[src/rtl/bram_sched_pkg.sv]
// Shared types and sizing helpers for the BRAM port scheduler.
// The clear counter covers half the depth because both ports write during a sweep.
package bram_sched_pkg;

    typedef enum logic {
        S_CLEAR = 1'b0,
        S_IDLE  = 1'b1
    } sched_state_t;

    // Depth=2 still needs a one-bit counter even though it never advances.
    function automatic int cnt_width(input int depth);
        int w;
        w = $clog2(depth) - 1;
        return (w < 1) ? 1 : w;
    endfunction

endpackage

[src/rtl/bram_port_scheduler.sv]
// Shares one read-first dual-port BRAM between a lookup reader (port 0) and an
// update writer (port 1), with a two-port clear sweep and fair collision arbitration.
module bram_port_scheduler
    import bram_sched_pkg::*;
#(
    parameter int Depth = 512,
    parameter int Width = 36
) (
    input  logic                     clk,
    input  logic                     rst_n,

    input  logic                     init_start,
    output logic                     init_busy,
    output logic                     clear_done,

    input  logic                     rd_valid,
    output logic                     rd_ready,
    input  logic [$clog2(Depth)-1:0] rd_addr,
    output logic                     rd_resp_valid,
    output logic [Width-1:0]         rd_resp_data,

    input  logic                     wr_valid,
    output logic                     wr_ready,
    input  logic [$clog2(Depth)-1:0] wr_addr,
    input  logic [Width-1:0]         wr_data,

    output logic                     bram_en_0,
    output logic                     bram_wen_0,
    output logic [$clog2(Depth)-1:0] bram_addr_0,
    output logic [Width-1:0]         bram_din_0,
    input  logic [Width-1:0]         bram_dout_0,

    output logic                     bram_en_1,
    output logic                     bram_wen_1,
    output logic [$clog2(Depth)-1:0] bram_addr_1,
    output logic [Width-1:0]         bram_din_1
);

    localparam int AW = $clog2(Depth);
    localparam int CW = cnt_width(Depth);
    localparam logic [CW-1:0] CNT_LAST = CW'(Depth / 2 - 1);

    sched_state_t  state, state_d;
    logic [CW-1:0] cnt, cnt_d;
    logic          rd_prio, rd_prio_d;
    logic          conflict;
    logic          rd_fire;
    logic [CW:0]   clr_addr_0, clr_addr_1;

    // Even/odd address pair cleared in the current sweep cycle.
    assign clr_addr_0 = {cnt, 1'b0};
    assign clr_addr_1 = {cnt, 1'b1};

    assign conflict     = rd_valid & wr_valid & (rd_addr == wr_addr);
    assign rd_fire      = rd_valid & rd_ready;
    assign rd_resp_data = bram_dout_0;

    always_ff @(posedge clk or negedge rst_n) begin
        if (!rst_n) begin
            state         <= S_CLEAR;
            cnt           <= '0;
            rd_prio       <= 1'b0;
            rd_resp_valid <= 1'b0;
        end else begin
            state         <= state_d;
            cnt           <= cnt_d;
            rd_prio       <= rd_prio_d;
            rd_resp_valid <= rd_fire;
        end
    end

    always_comb begin
        state_d     = state;
        cnt_d       = cnt;
        rd_prio_d   = 1'b0;
        init_busy   = 1'b0;
        clear_done  = 1'b0;
        rd_ready    = 1'b0;
        wr_ready    = 1'b0;
        bram_en_0   = 1'b0;
        bram_wen_0  = 1'b0;
        bram_addr_0 = rd_addr;
        bram_din_0  = '0;
        bram_en_1   = 1'b0;
        bram_wen_1  = 1'b0;
        bram_addr_1 = wr_addr;
        bram_din_1  = wr_data;

        case (state)
            S_CLEAR: begin
                init_busy   = 1'b1;
                clear_done  = (cnt == CNT_LAST);
                bram_en_0   = 1'b1;
                bram_wen_0  = 1'b1;
                bram_addr_0 = clr_addr_0[AW-1:0];
                bram_en_1   = 1'b1;
                bram_wen_1  = 1'b1;
                bram_addr_1 = clr_addr_1[AW-1:0];
                bram_din_1  = '0;
                cnt_d       = cnt + CW'(1);
                if (cnt == CNT_LAST) begin
                    state_d = S_IDLE;
                end
            end

            S_IDLE: begin
                // On a same-address collision, rd_prio hands the win to the read
                // only if it lost last cycle, so the two sides alternate.
                rd_ready   = ~(conflict & ~rd_prio);
                wr_ready   = ~(conflict & rd_prio);
                rd_prio_d  = conflict & ~rd_prio;
                bram_en_0  = rd_valid & rd_ready;
                bram_en_1  = wr_valid & wr_ready;
                bram_wen_1 = wr_valid & wr_ready;
                if (init_start) begin
                    state_d = S_CLEAR;
                    cnt_d   = '0;
                end
            end

            default: begin
                state_d = S_CLEAR;
                cnt_d   = '0;
            end
        endcase
    end

endmodule

[config.mk]
export PLATFORM = ihp-sg13g2
export DESIGN_NAME = bram_port_scheduler
export DESIGN_NICKNAME = d
export VERILOG_FILES = /design/src/rtl/bram_sched_pkg.sv /design/src/rtl/bram_port_scheduler.sv
export SDC_FILE = /design/constraint.sdc
export NUM_CORES = 1
export LEC_CHECK = 0
export BUFFER_PORTS_ARGS = -buffer_cell sg13g2_buf_1
export CAP_MARGIN = 25
export CORE_MARGIN = 18
export CORE_UTILIZATION = 35
export CTS_CLUSTER_SIZE = 4
export DETAILED_ROUTE_END_ITERATION = 12
export HOLD_SLACK_MARGIN = 0.03
export PLACE_DENSITY_LB_ADDON = 0.1
export SLEW_MARGIN = 20
export SYNTH_ARGS = -nofsm -noshare
export SYNTH_HDL_FRONTEND = slang
export SYNTH_SLANG_ARGS = --single-unit
[constraint.sdc]
create_clock -name clk -period 1.8 [get_ports clk]
set_input_delay 0.27 -clock clk [delete_from_list [all_inputs] [get_ports clk]]
set_output_delay 0.27 -clock clk [all_outputs]
set_load 0.01 [all_outputs]
==> results of run 1 <==
[through the flow]
step,hold WS (ns),std cells,utilization [%],instance area [µm²]
after floorplan,0.2806,253,-,2684
after detailed placement,0.3135,307,46.66,3075
after global placement,0.3062,307,46.66,3075
final,0.2953,311,47.40,3124
after global routing,0.3072,311,47.40,3124
after CTS,0.2909,311,47.40,3124
[power by group through the flow]
stage,logic [mW],clock network [mW],registers (mW)
2_1_floorplan,0.348,0,0.511
3_3_place_gp,0.478,0,0.537
3_5_place_dp,0.479,0,0.537
4_1_cts,0.481,0.115,0.534
5_1_grt,0.530,0.126,0.545
6_report,0.478,0.113,0.530
[per-layer routing]
metal	vias up	wire length [µm]
Metal1	784	-
Metal2	544	4196
Metal3	24	3140
Metal4	0	48
Metal5	-	0
[area by class of cell]
class                           instances  area (µm²)  share of cell area, %
Timing Repair Buffer                  137       994.3                  31.82
Inverter                                5       27.22                 0.8711
Clock inverter                          1       5.443                 0.1742
Sequential cell                        11       538.9                  17.25
Multi-Input combinational cell        118        1254                  40.13
Clock buffer                            3       43.55                  1.394
Tie cell                               36       261.3                  8.362
[state kept, by name, indices dropped and copies added (netlist names)]
| signal | cells |
|---|---|
| cnt | 8 |
| state | 1 |
| rd_resp_valid | 1 |
| rd_prio | 1 |
[synthesized netlist by cell type (all sizes together) (4+ instances only)]
cell | n | share of area, %
buf | 83 | 25
o21ai | 11 | 4.1
a21o | 16 | 8.4
inv | 5 | 1.1
and2 | 37 | 14
dfrbpq | 11 | 22
nor2 | 4 | 1.2
nand2 | 4 | 1.2
nor2b | 6 | 2.2
xnor2 | 13 | 7.8
nand3b | 8 | 4.2
[critical path, delay by kind of cell]
| kind | cells | cell delay [ns] |
|---|---|---|
| buffers and inverters | 2 | 0.17 |
| AO/OA/AOI/OAI | 1 | 0.11 |
| AND/OR/NAND/NOR | 2 | 0.44 |
| XOR/XNOR | 1 | 0.10 |
[worst min-delay path by stage]
stage | end | slack, ns | depth (start not counted)
detailed placement | cnt[4] | 0.31 | 2
floorplan | cnt[4] | 0.28 | 2
finish | cnt[1] | 0.30 | 3
global route | rd_prio | 0.31 | 2
CTS | cnt[1] | 0.29 | 3
global placement | cnt[4] | 0.31 | 2
[layout by cell type (no fill, tap or decap), types with 3 or more instances in the layout]
cell type and instances:
a21o_1 16, and2_1 37, buf_1 137, buf_4 3, dfrbpq_1 11, inv_1 6
nand2_1 4, nand3_1 3, nand3b_1 8, nand4_1 3, nor2_1 4, nor2b_1 6
o21ai_1 11, tielo 36, xnor2_1 13, xor2_1 3
[cells by family (layout without fill, tap and decap cells)]
kind of cell | count (synthesis) | count (layout) | synth area share [%]
compound gates | 29 | 29 | 13.22
xor+xnor | 16 | 16 | 9.559
buf+inv | 88 | 146 | 25.91
flops | 11 | 11 | 22.18
other cells | 1 | 36 | 0.2987
simple gates | 73 | 73 | 28.83
==> metrics.md, run 1 <==
| Metric | Value |
|---|---|
| Status | complete, no violations |
| GR Layer Usage Metal3 | 9.860% |
| Yosys reg bits | 11 |
| Worst IR drop on VDD | 3.224 mV |
| Nets | 407 |
| Crit Path Class | primary input to primary output |
| Die Span Y | 119.3 µm |
| Routed length per instance | 23.74 µm |
| Ports | 230 |
| Slew HR | 90.31% |
| Routing usage on Metal2 | 16.91% |
| Slowest cell on crit path | nor4_1 |
| Busiest grt layer | Metal2 |
| Post-Place Setup Slack | 0.4312 ns |
| Setup ws final | 0.4442 ns |
| Core footprint | 0.006592 mm² |
| Final Setup Violations | 0 |
| Crit path capture type | primary output |
| CTS resizes | 0 |
| Metal4 GRT Util | 0.2673% |
| Post-DP HPWL | 6.790 mm |
| Final hold violations | 0 |
| Hold Crit Class | primary input to flop |
| Synthesized instance count | 218 |
| Hold wc startpoint | init_start |
| RePlAce Congestion | 0.4884 |
| Slew @ Worst Pin | 0.2429 ns |
| Clock Sinks | 11 |
| WP data required | 1.53 ns |
| Htree depth | 1 |
| Total CTS buffers | 3 |
| DRC viols | 0 |
| Int Pwr | 0.7528 mW |
| RSZ-0062 raised after global routing | false |
| Via-to-Cell Ratio | 4.347 |
| P_leak | 221.4 nW |
| Sequential power share | 47.3% |
| Antenna diode count | 0 |
| Pin count of the biggest net entering global routing | 9 |
| Setup slack, reg-to-reg | 0.77 ns |
| Seq/Total Area, Yosys | 22.18% |
| Syn Area/Cell | 11.14 µm² |
| Setup Skew | 0.0006565 ns |
| Initial Util | 36.86% |
| Worst skew pair latency | 0.17 ns |
| Max-fanout violation count | 0 |
| Crit path to | bram_wen_1 |
| Root buffer cell | buf_4 |
| First-pass GRT wire length | 10.39 mm |
| Post-synth cell types | 22 |
| Die area | 0.01424 mm² |
| Warnings from Yosys | 1 |
| I/O Buffers | 121 |
| Critical Path Start | rd_addr[4] |
| DRC violation total after the first TritonRoute iteration | 34 |
| TAP cells | 0 |
| Layout area overhead | 28.60% |
| Critical Path, Cell by Cell | buf_1, xnor2_1, nand4_1, nor4_1, o21ai_1, buf_1 |
| Pwr/cell area | 358.7 mW/mm² |
| Dominant synthesized flop cell | dfrbpq_1 |
| Clock power share | 10.0% |
| Number of global-route vias before repair | 1384 |
| Initial antenna violation count | 0 |
| Crit start category | primary input |
| Switching share of power | 32.81% |
| Fin. max-slew vios | 0 |
| Comb power frac | 42.6% |
| Fin Setup TNS | 0 ns |
| Clock Path Buffers | 2 |
| Routed wire length | 7.384 mm |
| Reg2Reg Depth | 4 |
| Layout cell share with drive strength beyond 1 | 1.286% |
| Net Switching | 0.3677 mW |
| Mapped Area | 0.002429 mm² |
| CTS clk-pin slew, worst paths | 0.04 ns |
| CTS tree | done |
| Total power | 1.121 mW |
| Maximum clock rate | 737.6 MHz |
| Hold_buf cts | 0 |
| Slowest cell delay on critical path | 0.24 ns |
| DR vias | 1352 |
| Fin crit share | 75.32% |
| Worst EP arrival | 1.09 ns |
| R2r endpoint | cnt[5] |
| Antenna viol nets, final | 0 |
| Post-CTS Setup Bufs | 0 |
| Cell row count | 21 |
| Final global-route overflow total | 0 |
| GRT Util Overall | 6.537% |
| DR pass1 iterations | 4 |
| RR Startpoint | cnt[0] |
| Crit-path max FO | 2 |
| CP most frequent cell | buf_1 |
| Die Wd | 119.3 µm |
| Max-Cap Viols | 0 |
| Layout fillers | 442 |
| Post-layout minimum cycle time | 1.356 ns |
(Power assumes the default switching activity.)
==> inputs of run 2 (changes only) <==
Settings changed: ABC_AREA set to 1, CORE_UTILIZATION 35 to 30.
Clock period 1.8 ns to 1.2 ns, I/O delays scaled along.
==> metrics.md, run 2 <==
| Metric | Value |
|---|---|
| Status | complete, no violations |
| Hold Crit Class | primary input to flop |
| Most frequent cell after synthesis | buf_1 |
| RePlAce Congestion | 0.5454 (+12%) |
| Final hold violations | 0 (unchanged) |
| Critical Path, Cell by Cell | nand2_2, nor2_2, nand2_2, nor2_2, inv_2, nor4_2, buf_2 |
| Htree depth | 1 (unchanged) |
| Hold_buf cts | 0 (unchanged) |
| DRC viols | 0 (unchanged) |
| Via-to-Cell Ratio | 4.268 (-1.8%) |
| TAP cells | 0 (unchanged) |
| Initial antenna violation count | 0 (unchanged) |
| DRC violation total after the first TritonRoute iteration | 64 (+88%) |
| Post-Place Setup Slack | 0.1071 ns (-0.3241 ns) |
| DR top layer | Metal4 |
| Setup Skew | 0.0002723 ns (-0.0003843 ns) |
| Int Pwr | 1.081 mW (+44%) |
| P_leak | 316.8 nW (+43%) |
| Crit Path Class | flop to primary output |
| Switching share of power | 38.21% (+5.4 points) |
| Hold depth | 3 (unchanged) |
| Total power | 1.750 mW (+56%) |
| Pin count of the biggest net entering global routing | 9 (unchanged) |
| Syn Area/Cell | 9.034 µm² (-19%) |
| Warnings from Yosys | 1 (unchanged) |
| Post-DP HPWL | 7.172 mm (+5.6%) |
| Detail Route Metal3 WL | 3.408 mm (+8.5%) |
| Commonest non-fill, non-tap cell in the layout | buf_1 |
| Die area | 0.01655 mm² (+16%) |
| Final Setup Violations | 0 (unchanged) |
| Layout fillers | 598 (+35%) |
| Routed length per instance | 20.93 µm (-12%) |
| Fin. max-slew vios | 0 (unchanged) |
| CTS clk-pin slew, worst paths | 0.04 ns (about the same) |
| Pwr/cell area | 528.9 mW/mm² (+47%) |
| Antenna diode count | 0 (unchanged) |
| Post-layout minimum cycle time | 1.122 ns |
| I/O Buffers | 121 (unchanged) |
| Synth top area share | 22.83% (-2.0 points) |
| Commonest non-fill, non-tap cells in the layout | 128 x buf_1, 65 x inv_1, 60 x nand2_1, 36 x tielo, 23 x o21ai_1 |
| Largest Register | cnt |
| Setup ws final | 0.07784 ns (-0.3663 ns) |
| Hold EP | rd_resp_valid |
| Crit path capture type | primary output |
| Hold wc startpoint | rd_valid |
| Antenna viol nets, final | 0 (unchanged) |
| GRT Util Overall | 6.055% (-0.48 points) |
| Slowest cell on crit path | dfrbpq_2 |
| Clock Sinks | 11 (unchanged) |
| Reg2Reg Depth | 7 (+3) |
| First-pass GRT wire length | 10.96 mm (+5.5%) |
| Clock power share | 10.2% (+0.2 points) |
| Total CTS buffers | 3 (unchanged) |
| Yosys reg bits | 11 (unchanged) |
| Fin Setup TNS | 0 ns (unchanged) |
| Crit start category | flop |
| Metal2 WL | 4.450 mm (+6.1%) |
| Post-synth cell types | 22 (unchanged) |
| Mapped Area | 0.002575 mm² (+6.0%) |
| Layout Utilization | 39.58% (-7.8 points) |
| Maximum clock rate | 891.1 MHz |
| Wire length on Metal4 | 33 µm (-31%) |
| Net Switching | 0.6689 mW (+82%) |
| Sequential power share | 43.0% (-4.3 points) |
| Layout cell share with drive strength beyond 1 | 7.162% (+5.9 points) |
| Final global-route overflow total | 0 (unchanged) |
| Initial Util | 30.79% (-6.1 points) |
| Worst skew pair latency | 0.17 ns (about the same) |
| Die Span Y | 128.6 µm (+7.8%) |
| Commonest cells in the netlist | 81 x buf_1, 66 x inv_1, 61 x nand2_1, 23 x o21ai_1, 11 x dfrbpq_1 |
| Fin crit share | 93.51% |
| Max-fanout violation count | 0 (unchanged) |
| Worst IR drop on VDD | 4.550 mV (+41%) |
| Routed wire length | 7.892 mm (+6.9%) |
| Cell Count, Final, Fillers Out | 377 (+21%) |
| Placed insts | 373 (+21%) |
| Dominant synthesized flop cell | dfrbpq_1 |
| Setup slack, reg-to-reg | 0.24 ns (-0.53 ns) |
| Layout area overhead | 28.54% (about the same) |
| Root buffer cell | buf_4 |
| Seq/Total Area, Yosys | 20.93% (-1.3 points) |
| Ports | 230 (unchanged) |
| DR vias | 1609 (+19%) |
| Clock Path Buffers | 2 (unchanged) |
| DR pass1 iterations | 4 (unchanged) |
| Crit-path max FO | 3 (+1) |
| Number of global-route vias before repair | 1649 (+19%) |
| Slowest cell delay on critical path | 0.20 ns (-0.04 ns) |
| Die Wd | 128.6 µm (+7.8%) |
| Max-Cap Viols | 0 (unchanged) |
| R2r endpoint | cnt[7] |
| Synthesized instance count | 285 (+31%) |
| Top cells by area, synth | buf_1 23%, dfrbpq_1 21%, nand2_1 17%, inv_1 14%, o21ai_1 8.1% |
| WP data required | 1.02 ns (-0.51 ns) |
| Cell row count | 24 (+14%) |
| Nets | 473 (+16%) |
| Core footprint | 0.008361 mm² (+27%) |
| Number of flip-flops in the largest register | 8 (unchanged) |
| RR Startpoint | cnt[0] |
| Cell taking the most area after synthesis | buf_1 |
| Slew HR | 94.24% (+3.9 points) |
| Slew @ Worst Pin | 0.1444 ns (-0.09850 ns) |
| Worst EP arrival | 0.94 ns (-0.15 ns) |
| CTS tree | done |
| Comb power frac | 46.8% (+4.2 points) |
==> run 2: cell types whose count changed in the layout (fill, tap and decap cells not counted), moves of 6 or more <==
cell / delta
a21o_1: -16
and2_1: -36
buf_1: -9
buf_2: +6
inv_1: +59
nand2_1: +56
nand2_2: +6
nand3b_1: -7
nor2b_1: -6
o21ai_1: +12
xnor2_1: -12
==> run 2: per-layer routing <==
metal	GRT usage (%)	up-vias
Metal1	-	911
Metal2	15.32	678
Metal4	0.08754	0
Metal3	9.510	20
Metal5	0	-
==> run 2: power by group through the flow <==
stage / Combinational (mW) / Sequential [mW] / Clock [mW]
finish: 0.819 / 0.753 / 0.178
global route: 0.923 / 0.765 / 0.203
CTS: 0.814 / 0.749 / 0.189
detailed placement: 0.810 / 0.752 / 0
global placement: 0.809 / 0.752 / 0
floorplan: 0.547 / 0.735 / 0
==> run 2: how the worst max path moves through the flow <==
stage	startpoint	endpoint	cells past startpoint
after CTS	cnt[1]	clear_done	7
after floorplan	wr_addr[1]	bram_wen_1	11
final	cnt[0]	clear_done	7
after global placement	wr_valid	bram_wen_1	11
after detailed placement	wr_valid	bram_en_1	11
after global routing	cnt[0]	clear_done	7
==> run 2: layout make-up <==
cell class | instances | area, µm² | share of cell area, %
Multi-Input combinational cell | 125 | 1090 | 32.95
Timing Repair Buffer | 135 | 997.9 | 30.15
Sequential cell | 11 | 544.3 | 16.45
Inverter | 66 | 366.5 | 11.07
Tie cell | 36 | 261.3 | 7.895
Clock buffer | 3 | 43.55 | 1.316
Clock inverter | 1 | 5.443 | 0.1645
==> run 2: metrics by stage <==
stage          cell area, µm²  hold WS, ns
5_1_grt                  3309       0.1997
4_1_cts                  3280       0.1830
3_3_place_gp             3224       0.2911
6_report                 3309       0.1890
3_5_place_dp             3224       0.2968
2_1_floorplan            2829       0.2766
==> run 2: worst max-delay path, delay by kind of cell (launching register included) <==
kind,cells,cell delay (ns)
DFF,1,0.20
buffers and inverters,2,0.18
and+or+nand+nor,5,0.38
==> run 2: cells by family (layout without fill, tap and decap cells) <==
kind of cell | after synthesis | count (layout) | synth area share, %
flip-flops | 11 | 11 | 20.93
XOR/XNOR | 6 | 6 | 3.383
AO/OA/AOI/OAI | 30 | 30 | 10.64
AND/OR/NAND/NOR | 89 | 89 | 27.63
buffers and inverters | 148 | 205 | 37.14
other | 1 | 36 | 0.2819
==> run 2: what timing repair did <==
item,CTS,global route
setup buffers,0,0
endpoints found under the setup margin,11,25
resized for setup,4,8
==> inputs of run 3 (changes only) <==
Settings changed: CORE_UTILIZATION 30 to 36, PLACE_DENSITY set to 0.87, PLACE_DENSITY_LB_ADDON 0.1 to unset.
Clock period 1.2 ns to 1.4 ns, I/O delays scaled along.
==> metrics.md, run 3 (synthesis gave the netlist of run 2 again) <==
| Metric | Value |
|---|---|
| Setup slack, reg-to-reg | 0.42 ns (+0.18 ns) |
| Root buffer cell | buf_4 |
| Die Wd | 120.6 µm (-6.3%) |
| Post-layout minimum cycle time | 1.269 ns |
| Crit-path max FO | 8 (+5) |
| Via-to-Cell Ratio | 4.455 (+4.4%) |
| RR Startpoint | cnt[0] |
| Die area | 0.01454 mm² (-12%) |
| Crit path capture type | primary output |
| WP data required | 1.19 ns (+0.17 ns) |
| Number of global-route vias before repair | 1642 (-0.42%) |
| Switching share of power | 38.41% (+0.20 points) |
| DRC viols | 0 (unchanged) |
| Slew HR | 90.78% (-3.5 points) |
| Worst skew pair latency | 0.17 ns (about the same) |
| DR pass1 iterations | 4 (unchanged) |
| Antenna diode count | 0 (unchanged) |
| Die Span Y | 120.6 µm (-6.3%) |
| Clock Sinks | 11 (unchanged) |
| Max-fanout violation count | 0 (unchanged) |
| Crit Path Class | flop to primary output |
| Final Setup Violations | 0 (unchanged) |
| Worst IR drop on VDD | 6.152 mV (+35%) |
| Ports | 230 (unchanged) |
| Setup Skew | 0.0005245 ns (+0.0002523 ns) |
| Hold_buf cts | 0 (unchanged) |
| CTS resizes | 0 (-4) |
| Int Pwr | 0.9169 mW (-15%) |
| Area of placed instances | 0.003219 mm² (-0.17%) |
| Setup ws final | 0.1315 ns (+0.05363 ns) |
| Final global-route overflow total | 0 (unchanged) |
| Htree depth | 1 (unchanged) |
| Commonest non-fill, non-tap cells in the layout | 135 x buf_1, 67 x inv_1, 61 x nand2_1, 36 x tielo, 23 x o21ai_1 |
| CTS tree | done |
| Maximum clock rate | 788.3 MHz |
| CTS clk-pin slew, worst paths | 0.04 ns (about the same) |
| Net Switching | 0.5719 mW (-14%) |
| Critical Path Start | state |
| Post-CTS Setup Bufs | 0 (unchanged) |
| Max-Cap Viols | 0 (unchanged) |
| Clock Path Buffers | 2 (unchanged) |
| Fin Setup TNS | 0 ns (unchanged) |
| Pin count of the biggest net entering global routing | 9 (unchanged) |
| Clock power share | 10.5% (+0.3 points) |
| Fin crit share | 90.61% |
| WHS | 0.2200 ns (+0.03093 ns) |
| Worst EP arrival | 1.06 ns (+0.12 ns) |
| Routed wire length | 8.211 mm (+4.0%) |
| RePlAce Congestion | 0.5097 (-6.5%) |
| Total CTS buffers | 3 (unchanged) |
| Status | complete, no violations |
| Routed length per instance | 21.72 µm (+3.8%) |
| Comb power frac | 46.6% (-0.2 points) |
| Layout fillers | 482 (-19%) |
| I/O Buffers | 121 (unchanged) |
| Cell row count | 22 (-8.3%) |
| Post-DP HPWL | 7.526 mm (+4.9%) |
| RSZ-0062 raised after global routing | false |
| Crit start category | flop |
| Post-Place Setup Slack | 0.2458 ns (+0.1387 ns) |
| Initial Util | 36.86% (+6.1 points) |
| Nets | 474 (+0.21%) |
| Sequential power share | 42.9% (about the same) |
| Slew @ Worst Pin | 0.2312 ns (+0.08679 ns) |
| Largest Register | cnt |
| GRT Util Overall | 7.213% (+1.2 points) |
| Hold Crit Class | primary input to flop |
| Fin. max-slew vios | 0 (unchanged) |
| Hold wc startpoint | rd_valid |
| Post-route cell area | 0.003270 mm² (-1.2%) |
| Final hold violations | 0 (unchanged) |
| P_leak | 234.2 nW (-26%) |
| Pwr/cell area | 455.4 mW/mm² (-14%) |
| Layout Utilization | 46.81% (+7.2 points) |
| DRC violation total after the first TritonRoute iteration | 79 (+23%) |
| Layout cell share with drive strength beyond 1 | 3.439% (-3.7 points) |
| Core footprint | 0.006985 mm² (-16%) |
| DR vias | 1684 (+4.7%) |
| Layout area overhead | 26.99% |
| Number of flip-flops in the largest register | 8 (unchanged) |
| Antenna viol nets, final | 0 (unchanged) |
| First-pass GRT wire length | 11.59 mm (+5.8%) |
| Commonest non-fill, non-tap cell in the layout | buf_1 |
| Initial antenna violation count | 0 (unchanged) |
| TAP cells | 0 (unchanged) |
-- run 3: layer usage --
| layer | GRT usage (%) | wire, µm | vias to the layer above |
|---|---|---|---|
| Metal4 | 0.1325 | 38 | 0 |
| Metal1 | - | - | 910 |
| Metal5 | 0 | 0 | - |
| Metal3 | 10.11 | 3238 | 19 |
| Metal2 | 19.83 | 4933 | 755 |
-- run 3: final timing paths --
path,end,cells after the start
max in group asynchronous,state,2
min,rd_resp_valid,3
max,bram_addr_1[1],5
max reg2reg,cnt[7],9
min in group asynchronous,cnt[5],1
min reg2reg,cnt[7],2
-- run 3: power by group through the flow --
| stage | combinational (mW) | clock (mW) | sequential (mW) |
|---|---|---|---|
| 2_1_floorplan | 0.468 | 0 | 0.630 |
| 3_3_place_gp | 0.666 | 0 | 0.640 |
| 3_5_place_dp | 0.693 | 0 | 0.644 |
| 4_1_cts | 0.697 | 0.157 | 0.638 |
| 5_1_grt | 0.784 | 0.173 | 0.648 |
| 6_report | 0.694 | 0.156 | 0.639 |
-- run 3: critical path: stages (launching register included) --
cell	delay, ns
dfrbpq_1	0.26
buf_1	0.18
buf_1	0.17
nor2_1	0.09
a21oi_1	0.08
buf_1	0.10
-- run 3: through the flow --
stage               instances  power, mW
detailed placement        374      1.337
floorplan                 320      1.099
CTS                       378      1.491
finish                    378      1.489
global placement          374      1.307
global route              378      1.605
-- run 3: layout make-up --
type | count | area, µm² | area share (%)
sequential | 11 | 538.9 | 16.48
multi-input combinational | 125 | 1072 | 32.80
tie | 36 | 261.3 | 7.991
clock inverter | 1 | 5.443 | 0.1665
inverter | 66 | 359.3 | 10.99
timing repair buffer | 136 | 988.8 | 30.24
clock buffer | 3 | 43.55 | 1.332
